--- src/rtl/snn_sched_pkg.sv ---
// Shared types for the synapse scheduler: FSM states and the queued event record.
package snn_sched_pkg;

  // Widest source id an event record can carry; the scheduler keeps only the low SW bits.
  localparam int unsigned MaxSrcW = 16;

  typedef enum logic [1:0] {
    StIdle,
    StArm,
    StFire,
    StDone
  } sched_state_e;

  typedef struct packed {
    logic [MaxSrcW-1:0] src_id;
    logic               is_post;
  } evt_t;

endpackage

--- src/rtl/evt_fifo.sv ---
// Synchronous FIFO with a registered occupancy count. Depth must be a power of two >= 2.
module evt_fifo #(
  parameter int unsigned Width = 8,
  parameter int unsigned Depth = 8
) (
  input  logic             clk,
  input  logic             rst_n,
  input  logic             push,
  input  logic [Width-1:0] wdata,
  input  logic             pop,
  output logic [Width-1:0] rdata,
  output logic             full,
  output logic             empty
);

  localparam int unsigned PtrW = $clog2(Depth);
  localparam int unsigned CntW = $clog2(Depth + 1);

  logic [Width-1:0] mem_q [Depth];
  logic [PtrW-1:0]  wr_ptr_q, rd_ptr_q;
  logic [CntW-1:0]  count_q;
  logic             do_push, do_pop;

  assign full    = (count_q == CntW'(Depth));
  assign empty   = (count_q == '0);
  assign do_push = push && !full;
  assign do_pop  = pop && !empty;
  assign rdata   = mem_q[rd_ptr_q];

  // Storage array; contents are don't-care until written, so it carries no reset.
  always_ff @(posedge clk) begin
    if (do_push) mem_q[wr_ptr_q] <= wdata;
  end

  // Pointers wrap naturally; simultaneous push and pop leave the count unchanged.
  always_ff @(posedge clk or negedge rst_n) begin
    if (!rst_n) begin
      wr_ptr_q <= '0;
      rd_ptr_q <= '0;
      count_q  <= '0;
    end else begin
      if (do_push) wr_ptr_q <= wr_ptr_q + PtrW'(1);
      if (do_pop)  rd_ptr_q <= rd_ptr_q + PtrW'(1);
      if (do_push && !do_pop)      count_q <= count_q + CntW'(1);
      else if (do_pop && !do_push) count_q <= count_q - CntW'(1);
    end
  end

endmodule

--- src/rtl/synapse_scheduler.sv ---
// Sweeps the FAN_OUT synapses of each queued source neuron, strobing the synaptic core
// and, for pre-synaptic events, returning the saturated sum of the read efficacies.
module synapse_scheduler
  import snn_sched_pkg::*;
#(
  parameter int unsigned N_SYNAPSES   = 8192,
  parameter int unsigned FAN_OUT      = 64,
  parameter int unsigned EVT_DEPTH    = 8,
  parameter int unsigned WEIGHT_WIDTH = 16,
  parameter int unsigned ACC_WIDTH    = 24,
  localparam int unsigned SW          = $clog2(N_SYNAPSES / FAN_OUT),
  localparam int unsigned AW          = $clog2(N_SYNAPSES)
) (
  input  logic                           clk,
  input  logic                           rst_n,
  input  logic                           evt_valid,
  output logic                           evt_ready,
  input  logic [SW-1:0]                  evt_src_id,
  input  logic                           evt_is_post,
  output logic                           res_valid,
  input  logic                           res_ready,
  output logic signed [ACC_WIDTH-1:0]    res_sum,
  output logic [SW-1:0]                  res_src_id,
  output logic [AW-1:0]                  syn_addr,
  output logic                           syn_cs,
  output logic                           pre_spike,
  output logic                           post_spike,
  input  logic signed [WEIGHT_WIDTH-1:0] efficacy_in,
  output logic                           busy
);

  localparam int unsigned IW   = $clog2(FAN_OUT);
  localparam int unsigned SumW = ((ACC_WIDTH > WEIGHT_WIDTH) ? ACC_WIDTH : WEIGHT_WIDTH) + 1;
  localparam logic signed [SumW-1:0] AccMax = SumW'({1'b0, {(ACC_WIDTH - 1){1'b1}}});
  localparam logic signed [SumW-1:0] AccMin = ~AccMax;

  sched_state_e                 state_q, state_d;
  logic [SW-1:0]                src_q, src_d;
  logic                         is_post_q, is_post_d;
  logic [IW-1:0]                idx_q, idx_d;
  logic signed [ACC_WIDTH-1:0]  acc_q, acc_d, acc_sat;
  logic signed [SumW-1:0]       sum_wide;

  evt_t push_data, head_evt;
  logic fifo_full, fifo_empty, fifo_pop;
  logic unused_head;

  assign push_data.src_id  = MaxSrcW'(evt_src_id);
  assign push_data.is_post = evt_is_post;
  assign evt_ready         = !fifo_full;
  assign busy              = (state_q != StIdle) || !fifo_empty;
  // Upper src_id bits of the record are padding beyond SW.
  assign unused_head       = ^head_evt;

  evt_fifo #(
    .Width($bits(evt_t)),
    .Depth(EVT_DEPTH)
  ) u_evt_fifo (
    .clk  (clk),
    .rst_n(rst_n),
    .push (evt_valid),
    .wdata(push_data),
    .pop  (fifo_pop),
    .rdata(head_evt),
    .full (fifo_full),
    .empty(fifo_empty)
  );

  // Saturating add evaluated wide enough that neither operand can overflow before clamping.
  always_comb begin
    sum_wide = SumW'(acc_q) + SumW'(efficacy_in);
    if (sum_wide > AccMax)      acc_sat = AccMax[ACC_WIDTH-1:0];
    else if (sum_wide < AccMin) acc_sat = AccMin[ACC_WIDTH-1:0];
    else                        acc_sat = sum_wide[ACC_WIDTH-1:0];
  end

  // Next-state and outputs; the address is {src, idx} so it can never leave the block.
  always_comb begin
    state_d    = state_q;
    src_d      = src_q;
    is_post_d  = is_post_q;
    idx_d      = idx_q;
    acc_d      = acc_q;
    fifo_pop   = 1'b0;
    syn_addr   = '0;
    syn_cs     = 1'b0;
    pre_spike  = 1'b0;
    post_spike = 1'b0;
    res_valid  = 1'b0;
    res_sum    = '0;
    res_src_id = '0;
    unique case (state_q)
      StIdle: begin
        if (!fifo_empty) begin
          fifo_pop  = 1'b1;
          src_d     = head_evt.src_id[SW-1:0];
          is_post_d = head_evt.is_post;
          idx_d     = '0;
          acc_d     = '0;
          state_d   = StArm;
        end
      end
      StArm: begin
        syn_addr = AW'({src_q, idx_q});
        state_d  = StFire;
      end
      StFire: begin
        syn_addr   = AW'({src_q, idx_q});
        syn_cs     = 1'b1;
        pre_spike  = !is_post_q;
        post_spike = is_post_q;
        if (!is_post_q) acc_d = acc_sat;
        if (idx_q == IW'(FAN_OUT - 1)) begin
          state_d = is_post_q ? StIdle : StDone;
        end else begin
          idx_d   = idx_q + IW'(1);
          state_d = StArm;
        end
      end
      StDone: begin
        res_valid  = 1'b1;
        res_sum    = acc_q;
        res_src_id = src_q;
        if (res_ready) state_d = StIdle;
      end
      default: state_d = StIdle;
    endcase
  end

  // State, latched event, sweep index and accumulator.
  always_ff @(posedge clk or negedge rst_n) begin
    if (!rst_n) begin
      state_q   <= StIdle;
      src_q     <= '0;
      is_post_q <= 1'b0;
      idx_q     <= '0;
      acc_q     <= '0;
    end else begin
      state_q   <= state_d;
      src_q     <= src_d;
      is_post_q <= is_post_d;
      idx_q     <= idx_d;
      acc_q     <= acc_d;
    end
  end

endmodule
--- config.mk ---
export PLATFORM = asap7
export DESIGN_NAME = synapse_scheduler
export DESIGN_NICKNAME = d
export VERILOG_FILES = /design/src/rtl/snn_sched_pkg.sv /design/src/rtl/evt_fifo.sv /design/src/rtl/synapse_scheduler.sv
export SDC_FILE = /design/constraint.sdc
export NUM_CORES = 1
export LEC_CHECK = 0
export BUFFER_PORTS_ARGS = -buffer_cell BUFx2_ASAP7_75t_R
export CORE_AREA = 1 1 13.3 16.6
export CORNER = TC
export CTS_CLUSTER_SIZE = 14
export DETAILED_ROUTE_END_ITERATION = 10
export DIE_AREA = 0 0 14.3 17.6
export PLACE_DENSITY_LB_ADDON = 0.2
export SETUP_SLACK_MARGIN = 10.0
export SYNTH_ARGS = -nofsm -noshare
export SYNTH_HDL_FRONTEND = slang
export SYNTH_SLANG_ARGS = --single-unit
--- constraint.sdc ---
# times in ps, capacitances in fF
create_clock -name clk -period 1612 [get_ports clk]
set_input_delay 322.4 -clock clk [delete_from_list [all_inputs] [get_ports clk]]
set_output_delay 322.4 -clock clk [all_outputs]
set_load 10 [all_outputs]
==> metrics.txt, run 1 <==
most frequent cells in the layout=AO21x1, INVx1, NOR2x1, BUFx2, AND2x2; non-filler cells, final=1115; number of maximum-capacitance violations=0; Hold Fails Final Rpt=0; Critical Path Source=efficacy_in[8]; gr ovfl total=0; # diodes=0; Reg2Reg Depth=15; dpl cell area=119 um2; Pins Over Slew Limit=0; sequential cell area fraction in the yosys report=33.7%; Worst VDD drop=1.02 mV; post-route ant nets=0; sinks on the clock net=114; number of setup buffers added after CTS=0; RePlAce Congestion=0.582; Max Freq=1.14 GHz; Distinct cells, synth=44; Async S/R FF share, synth=43.9%; syn_area_per_cell=0.125 um2; total CTS buffers=17; placed cells=1083; worst reg2reg path endpoint=acc_q[18]; number of vias per cell=7.21; Worst-Skew Late Latency=83 ps; critical path launch point type=input port; drt pass-1 iters=4; Tcrit/Tclk final=54.2%; Starting DRT DRC Count=198; Core Region=189 um2; Max stage delay on crit path=130 ps; family with the most delay on the worst path=compound AO/OA/AOI/OAI gates; deepest clock path buffer count=2; Ports=78; Worst Skew=6.07 ps; clock period minus worst slack=874 ps; largest net degree at the start of global routing=52; Syn Std Cell Area=112 um2; status=completed; hold buffers post-CTS=0; wl on M2=794 um; DR WL M4=162 um; Power Total=0.499 mW; number of remaining DRC errors=0; Die H=17.6 um; final WL=2260 um; row count=57; clock root buffer=BUFx4; endpoint class of the critical path=flip-flop; htree depth=4; WHS=57.9 ps; crit-path max FO=24; Initial Util=59.1%; Pleak=98.1 nW; CP dominant cell by count=AO21x1; CP max-delay cell=AO21x1; post-DP HPWL=1650 um; GRT Util Overall=11.1%; Synth Register Bits=114; clock slew at reported path FFs=14 ps; Synth Instances=894; Setup crit end=acc_q[18]; Post-Layout Inst Area=124 um2; global-route wire length before repair=3600 um; share of layout cells above drive strength 1=31.0%; WP buf/inv=2; WP depth=16; yosys warns=1; Slew @ Worst Pin=237 ps; Critical Path AT=944 ps; via count=8037; input/output buffers=77; Hold Crit Start=acc_q[1]; max_slew headroom=26.0%; DR WL M3=1220 um; most common cell after layout, fill and taps aside=AO21x1; crit path cell chain=BUFx2, INVx3, AND2x4, AO21x1, OR5x1, AO31x2, AO21x2, AND2x2, OA21x2, AOI21x1, FAx1, AO21x1, NOR2x1, OA211x2, AO21x1, OR2x2; Hold Path Class=reg2reg; Final setup viols=0; Die X=14.3 um; post_cts resized=0; drt wl/cell=2.03 um; Pwr Density=4010 mW/mm2; R2R setup slack=919 ps; vias in the first global route=7265; critical path type=in2reg; nets=1020; RR Startpoint=acc_q[8]; RSZ-0062 raised after global routing=no; Synth Flop Type=DFFHQNx1; Setup Total Neg Slack=0 ps; synth-to-layout area growth=11.5%; Crit path required time=1682 ps; area of the die=252 um2; TritonCTS clock tree=done
## cells by family (layout without fill, tap and decap cells)
| logic type | count (synthesis) | after routing | synth area share [%] |
|---|---|---|---|
| AND/OR/NAND/NOR | 320 | 320 | 26.0 |
| flip-flops | 114 | 114 | 33.7 |
| buffers and inverters | 152 | 210 | 7.61 |
| other | 1 | 50 | 0.0392 |
| adder cells (fa/ha/maj) | 12 | 12 | 1.67 |
| AO/OA/AOI/OAI | 262 | 262 | 26.1 |
| XOR/XNOR | 33 | 33 | 4.80 |
## final cells by class
cell class	count	area, um2
inverters	98	4.39
flip-flops and latches	114	37.6
clock buffers	23	4.83
clock inverters	9	0.802
well taps	114	3.32
fillers	1025	64.2
tie cells	50	2.19
repair buffers	80	5.88
multi-input cells	627	65.4
## registers in the layout (all words and copies together), names as in the netlist
register             flops
u_evt_fifo.count_q       4
is_post_q                1
u_evt_fifo.rd_ptr_q      3
u_evt_fifo.wr_ptr_q      3
state_q                  2
acc_q                   24
idx_q                    6
u_evt_fifo.mem_q        64
src_q                    7
## synth_stat cells, types with 2 or more instances
cell           n  area (um2)
DFFASRHQNx1   50        19.0
AOI21x1       10        1.17
AO211x2        4       0.933
NAND2x1       54        4.72
INVx1         93        4.07
OR4x1          7       0.714
AOI221x1       2       0.408
DFFHQNx1      64        18.7
OR5x1          5       0.583
AO31x2         7        1.63
XNOR2x1        4       0.700
NOR2x1        93        8.14
OA31x2         3       0.656
MAJx2          8        1.05
AO32x1        12        1.40
INVx3          2       0.146
BUFx2         43        3.13
AO221x1        9        1.31
BUFx3         11       0.962
AND3x1        26        2.27
AO21x1       118        10.3
OR3x1         34        2.97
NAND3x1        3       0.481
AND5x1         2       0.233
OA21x2        21        2.14
OAI21x1       29        3.38
OA211x2       37        4.32
AND2x4         2       0.292
XNOR2x2       24        3.85
AND4x1        12        1.22
FAx1           4       0.816
INVx2          3       0.175
AND3x2         2       0.204
XOR2x2         5       0.802
AOI211x1       4       0.700
NAND2x2        2       0.292
AO22x1         3       0.394
OR2x2          9       0.787
AND2x2        68        5.95
## worst min-delay path by stage
| stage | end | cells past startpoint | slack [ps] |
|---|---|---|---|
| 6_report | acc_q[1] | 1 | 58 |
| 5_1_grt | acc_q[1] | 1 | 60 |
| 4_1_cts | acc_q[1] | 1 | 58 |
| 3_5_place_dp | acc_q[1] | 1 | 59 |
| 3_3_place_gp | acc_q[1] | 1 | 57 |
| 2_1_floorplan | acc_q[1] | 1 | 55 |
## layer usage
| metal | vias to the layer above | part of all wire (%) | GRT usage [%] |
|---|---|---|---|
| M7 | - | 0 | 0 |
| M5 | 0 | 3.8 | 3.80 |
| M3 | 432 | 54 | 24.9 |
| M2 | 4358 | 35 | 22.8 |
| M6 | 0 | 0 | 0 |
| M1 | 3163 | - | - |
| M4 | 84 | 7.2 | 2.05 |
## report_power, final
part	internal, mW	switching [mW]
clock	0.0652	0.0384
combinational	0.114	0.100
sequential	0.142	0.0387
## stage by stage
stage	util [%]	worst slack [ps]
2_1_floorplan	-	786
3_3_place_gp	63.0	671
3_5_place_dp	63.0	667
4_1_cts	66.0	744
5_1_grt	66.0	728
6_report	66.0	738
No activity file was read; power rests on OpenSTA's default activity.
==> run 2: changes to the inputs <==
ABC_AREA = 1   (was unset)
CORE_AREA = 1 1 13.5 16.8   (was 1 1 13.3 16.6)
DIE_AREA = 0 0 14.5 17.8   (was 0 0 14.3 17.6)
clock period = 764 ps   (was 1612 ps; I/O delays follow)
==> run 2 against run 1 <==
  * Combinational power down 12%
  * Clock skew increased by 0.36 ps
  * Flip-flop and latch count is the same
  * Synthesized area fell by 7.5%
  * Design area shrank 6.4%
  * Non-clock buffer count down 1
  * Sequential power is 65% higher
  * Clock-buffer cell count grew 1
  * Largest cell class unchanged
  * Largest power group is now registers
==> metrics.txt, run 2 <==
Initial Util=52.9% (-6.3 points); Async S/R FF share, synth=43.9% (unchanged); worst reg2reg path endpoint=acc_q[13]; cell taking the most area after synthesis=DFFASRHQNx1; share of the synthesized area in the top cell type=18.4% (+1.4 points); Core Region=195 um2 (+3.5%); Worst Skew=6.43 ps (+0.360 ps); Syn Std Cell Area=103 um2 (-7.5%); hold buffers post-CTS=0 (unchanged); Max Freq=1.86 GHz; critical path type=in2reg; number of setup buffers added after CTS=0 (unchanged); crit path cell chain=BUFx2, XNOR2x2, NAND2x1, INVx1, AOI21x1, OAI21x1, AOI21x1, OAI21x1, AO21x1, FAx1, AND2x2, INVx1, AND2x2, INVx2, AO21x1, OAI21x1; most numerous cell in the Yosys netlist=AO21x1; Setup Total Neg Slack=0 ps (unchanged); total CTS buffers=17 (unchanged); gr ovfl total=0 (unchanged); Synth Flop Type=DFFHQNx1; Die X=14.5 um (+1.4%); nets=960 (-5.9%); GRT Util Overall=9.64% (-1.4 points); post-DP HPWL=1460 um (-11%); sequential cell area fraction in the yosys report=36.4% (+2.7 points); Reg2Reg Depth=17 (+2); fin util=59.6% (-6.3 points); Starting DRT DRC Count=127 (-36%); Slew @ Worst Pin=247 ps (+9.79 ps); TritonCTS clock tree=done; Synth Register Bits=114 (unchanged); sinks on the clock net=114 (unchanged); final WL=1980 um (-12%); Die H=17.8 um (+1.1%); syn_area_per_cell=0.126 um2 (+1.3%); most flop-heavy register=u_evt_fifo.mem_q; Critical Path AT=594 ps (-350 ps); area of the die=258 um2 (+2.6%); critical path launch point type=input port; Tcrit/Tclk final=70.3%; Pwr Density=6050 mW/mm2 (+51%); most frequent cells in the layout=AO21x1, NOR2x1, INVx1, BUFx2, AND2x2; Hold Fails Final Rpt=0 (unchanged); endpoint class of the critical path=flip-flop; Hold Path Class=reg2reg; hold depth=1 (unchanged); synth-to-layout area growth=12.8%; input/output buffers=77 (unchanged); clock root buffer=BUFx4; Final setup viols=0 (unchanged); Hold Crit Start=acc_q[1]; family with the most delay on the worst path=compound AO/OA/AOI/OAI gates; Pleak=105 nW (+6.6%); row count=58 (+1.8%); vias in the first global route=6738 (-7.3%); htree depth=4 (unchanged); number of vias per cell=6.67 (-7.4%); drt pass-1 iters=4 (unchanged); largest net degree at the start of global routing=51 (-1.9%); CP max-delay cell=FAx1; clock period minus worst slack=537 ps; Synth Instances=817 (-8.6%); drt wl/cell=1.87 um (-7.7%); Largest regs=u_evt_fifo.mem_q: 64 flops, acc_q: 24 flops, src_q: 7 flops; number of remaining DRC errors=0 (unchanged); RSZ-0062 raised after global routing=no; # diodes=0 (unchanged); max_slew headroom=23.0% (-3.1 points); Crit path required time=821 ps (-861 ps); share of layout cells above drive strength 1=29.5% (-1.4 points); Worst Hold Endpoint=acc_q[1]; Area contributors post-synth=DFFASRHQNx1, DFFHQNx1, AO21x1; Worst VDD drop=2.15 mV (+110%); status=completed; WP buf/inv=4 (+2); yosys warns=1 (unchanged); number of maximum-capacitance violations=0 (unchanged); Worst-Skew Late Latency=85 ps (about the same); clock slew at reported path FFs=14 ps (about the same); CP dominant cell by count=OAI21x1; Largest register FFs=64 (unchanged); global-route wire length before repair=3230 um (-10%); Max stage delay on crit path=59 ps (-70 ps); Pins Over Slew Limit=0 (unchanged); Post-synth top cells=AO21x1, NOR2x1, INVx1, AND2x2, DFFHQNx1; RR Startpoint=acc_q[5]; via count=7055 (-12%); post_cts resized=0 (unchanged); crit-path max FO=9 (-63%); Ports=78 (unchanged); Distinct cells, synth=36 (-18%); RePlAce Congestion=0.582 (-0.10%); post-route ant nets=0 (unchanged); R2R setup slack=237 ps (-682 ps); most common cell after layout, fill and taps aside=AO21x1; deepest clock path buffer count=2 (unchanged)
## run 2: changes by cell type after synthesis, sizes merged, moves of 9 or more
cell / before / now
AND4: 12 / 0
AO21: 119 / 172
AO221: 9 / 0
AOI21: 10 / 19
BUF: 54 / 36
NAND2: 56 / 39
NOR2: 93 / 110
OA21: 21 / 32
OA211: 37 / 0
OAI21: 29 / 38
OR3: 34 / 2
XNOR2: 28 / 13
XOR2: 5 / 30
## run 2: report_power, final
| part | total [mW] | leakage, nW | internal, mW | switching (mW) |
|---|---|---|---|---|
| clock | 0.217 | 8.12 | 0.137 | 0.0806 |
| sequential | 0.298 | 22.8 | 0.258 | 0.0397 |
| combinational | 0.189 | 73.6 | 0.103 | 0.0860 |
| total | 0.704 | 105 | 0.498 | 0.206 |
## run 2: final cells by class
type                    instances  area [um2]
inverters                      92        4.21
fillers                      1151        78.9
flip-flops and latches        114        37.6
clock inverters                 8       0.729
multi-input cells             574        57.7
tie cells                      50        2.19
clock buffers                  24        4.87
repair buffers                 79        5.79
well taps                     116        3.38
## run 2: per-layer routing
metal / vias to the layer above / GRT usage (%) / wire (um)
M7: - / 0 / 0
M6: 0 / 0 / 0
M5: 0 / 2.30 / 41
M4: 60 / 2.51 / 125
M3: 308 / 21.2 / 1050
M2: 3859 / 20.6 / 764
M1: 2828 / - / -
## run 2: logic make-up (layout without fill, tap and decap cells)
logic type | after synthesis | count (layout) | synth area share [%]
other cells | 1 | 50 | 0.0424
fa+ha+maj | 5 | 5 | 0.918
flops | 114 | 114 | 36.4
compound gates | 282 | 282 | 27.1
xor+xnor | 43 | 43 | 6.71
simple gates | 244 | 244 | 21.1
buf+inv | 128 | 203 | 7.67
## run 2: per-stage QoR
stage	cells	setup slack (ps)	power (mW)	instance area, um2	hold WS [ps]
4_1_cts	1057	227	0.706	116	59.2
2_1_floorplan	866	205	0.482	105	57.8
5_1_grt	1057	207	0.726	116	60.8
3_5_place_dp	1025	142	0.490	111	59.6
3_3_place_gp	1025	151	0.490	111	59.3
6_report	1057	227	0.704	116	59.0
## run 2: worst max path at each step
| stage | end | cells after the start | from | slack [ps] |
|---|---|---|---|---|
| floorplan | acc_q[13] | 15 | efficacy_in[6] | 205 |
| global placement | acc_q[13] | 16 | efficacy_in[5] | 151 |
| detailed placement | acc_q[12] | 16 | efficacy_in[5] | 142 |
| CTS | acc_q[11] | 16 | efficacy_in[5] | 227 |
| global route | acc_q[12] | 17 | acc_q[5] | 207 |
| finish | acc_q[13] | 16 | efficacy_in[5] | 227 |
## run 2: worst reg2reg max path, stage by stage (launching register included)
cell and delay, ps:
DFFASRHQNx1 69, INVx1 22, NAND2x1 21, INVx1 13
AOI21x1 17, INVx1 13, AOI21x1 15, OAI21x1 21
AOI21x1 26, OAI21x1 17, AO21x1 28, FAx1 60
AND2x2 38, INVx1 24, AND2x2 42, INVx2 34
AO21x1 32, OAI21x1 13
==> run 3: changes to the inputs <==
ABC_AREA = 0   (was 1)
CORE_AREA = 1 1 13.9 17.3   (was 1 1 13.5 16.8)
DIE_AREA = 0 0 14.9 18.3   (was 0 0 14.5 17.8)
clock period = 490 ps   (was 764 ps; I/O delays follow)
==> run 3 against run 2 <==
  * The run now ends with negative setup slack unresolved
  * Combinational power increased to 4.5 times the previous value
  * Sequential share of layout area down 4.2 points
  * Highest routed layer unchanged
  * Die area up 5.6%
  * Largest power group is now combinational cells
  * Final cell count grew 15%
  * First-iteration DRC count increased by 31%
  * Design area up 15%
  * Critical path depth unchanged
  * Clock-buffer cell count decreased by 4
  * Core utilization increased by 4.7 points
  * Global-route usage is 1.1 points higher
  * Power grew 140%
  * Critical path type is now reg2reg
  * Non-clock buffer count up 99
==> metrics.txt, run 3 (synthesis gave the netlist of run 1 again) <==
status=finished, violations left; failing checks=negative setup slack; clock period minus worst slack=523 ps; share of layout cells above drive strength 1=37.8% (+8.2 points); number of remaining DRC errors=0 (unchanged); clock slew at reported path FFs=15 ps (about the same); pre-CTS WS=-93.3 ps (-236 ps); clock root buffer=BUFx4; WHS=38.6 ps (-20.4 ps); most flop-heavy register=u_evt_fifo.mem_q; Critical Path AT=597 ps (+3 ps); via count=8503 (+21%); Max Freq=1.91 GHz; final WL=2410 um (+22%); Internal=1.11 mW (+120%); hold buffers post-CTS=0 (unchanged); fin util=64.3% (+4.7 points); drt wl/cell=1.97 um (+5.5%); Sequential Power Share=32.8% (-9.5 points); # diodes=0 (unchanged); crit-path max FO=6 (-3); Pwr Density=12900 mW/mm2 (+110%); most common cell after layout, fill and taps aside=AO21x1; Hold Path Class=in2async; post-DP HPWL=1810 um (+24%); input/output buffers=77 (unchanged); sinks on the clock net=114 (unchanged); RR Startpoint=acc_q[8]; RSZ-0062 raised after global routing=yes; Switching Fraction=35.6% (+6.3 points); max_slew headroom=49.2% (+26 points); Largest regs=u_evt_fifo.mem_q: 64 flops, acc_q: 24 flops, src_q: 7 flops; RePlAce Congestion=0.600 (+3.1%); Starting DRT DRC Count=167 (+31%); synth-to-layout area growth=20.0%; M2 usage=22.5% (+1.9 points); Worst-Skew Late Latency=84 ps (about the same); GRT Util Overall=10.8% (+1.1 points); deepest clock path buffer count=2 (unchanged); Pins Over Slew Limit=0 (unchanged); Initial Util=53.6% (+0.73 points); Die H=18.3 um (+2.8%); final worst-path setup slack=-33.2 ps (-260 ps); gr ovfl total=0 (unchanged); critical path type=reg2reg; Largest register FFs=64 (unchanged); Final setup viols=21 (+21); TritonCTS clock tree=done; number of vias per cell=6.98 (+4.5%); Reg2Reg Depth=16 (-1); Clk pwr share=18.0% (-13 points); R2R setup slack=-33 ps (-270 ps); number of maximum-capacitance violations=0 (unchanged); global-route wire length before repair=3830 um (+18%); htree depth=4 (unchanged); Power Total=1.72 mW (+140%); post-route ant nets=0 (unchanged); Pleak=113 nW (+7.9%); vias in the first global route=7762 (+15%); dpl cell area=126 um2 (+14%); Worst VDD drop=3.32 mV (+55%); busiest grt layer=M3; Core Region=208 um2 (+6.6%); switching power total=0.612 mW (+200%); area of the die=273 um2 (+5.6%); most frequent cells in the layout=AO21x1, NOR2x1, INVx1, BUFx3, BUFx2; endpoint class of the critical path=flip-flop; Comb power frac=49.2% (+22 points); row count=60 (+3.4%); drt pass-1 iters=4 (unchanged); largest net degree at the start of global routing=51 (unchanged); M3 usage in global routing=24.5% (+3.3 points); Slew @ Worst Pin=163 ps (-83.9 ps); critical path launch point type=flip-flop; Hold Fails Final Rpt=0 (unchanged); nets=1119 (+17%); Post-Layout Inst Area=134 um2 (+15%); total CTS buffers=17 (unchanged); worst reg2reg path endpoint=acc_q[15]; Die X=14.9 um (+2.8%); Crit path required time=564 ps (-257 ps); Ports=78 (unchanged); Tcrit/Tclk final=107%; grt M4 use=2.21% (-0.31 points); Worst Skew=5.54 ps (-0.895 ps)
## run 3: power by group through the flow
stage	clock, mW	combinational [mW]	sequential [mW]
2_1_floorplan	0	0.678	0.565
3_3_place_gp	0	0.819	0.570
3_5_place_dp	0	0.823	0.571
4_1_cts	0.313	0.840	0.564
5_1_grt	0.322	0.882	0.572
6_report	0.311	0.847	0.564
## run 3: worst max-delay path by stage
stage                          startpoint        end  slack (ps)  depth (start not counted)
after floorplan           efficacy_in[12]  acc_q[16]         -84                         15
after global placement     efficacy_in[8]  acc_q[12]         -88                         17
after detailed placement   efficacy_in[8]  acc_q[12]         -93                         17
after CTS                        acc_q[8]  acc_q[15]         -28                         16
after global routing             acc_q[3]  acc_q[20]         -47                         16
final                            acc_q[8]  acc_q[15]         -33                         16
## run 3: metal layers
layer	wire length (um)	part of all wire, %
M2	840	35
M3	1320	55
M4	180	7.5
M5	62	2.6
M6	0	0
M7	0	0
## run 3: critical path: stages, from the launching register on
cell	delay, ps
DFFASRHQNx1	72
INVx2	20
NAND2x2	12
AO21x1	25
OR5x1	45
AO31x2	27
AO21x2	26
AND2x2	22
OA21x2	25
AOI21x1	17
FAx1	62
BUFx3	28
AOI21x1	19
BUFx6f	32
BUFx6f	19
OA211x2	34
OR3x1	28
## run 3: metrics by stage
step	cells	setup TNS, ps
after floorplan	943	-1359
after global placement	1170	-1352
after detailed placement	1170	-1446
after CTS	1215	-431
after global routing	1219	-803
final	1219	-513
## run 3: final cells by class
| type | instances | area, um2 |
|---|---|---|
| inverter | 98 | 4.42 |
| sequential | 114 | 37.6 |
| tie | 50 | 2.19 |
| clock buffer | 20 | 4.08 |
| clock inverter | 11 | 0.977 |
| tap | 120 | 3.50 |
| multi-input combinational | 628 | 66.1 |
| fill | 1180 | 74.3 |
| timing repair buffer | 178 | 15.0 |
## run 3: repair_timing
item	in CTS	in global routing
endpoints found under the setup margin	22	29
gates resized for setup	14	6
pin swaps	19	16
setup buffers	12	4
gates cloned	2	0
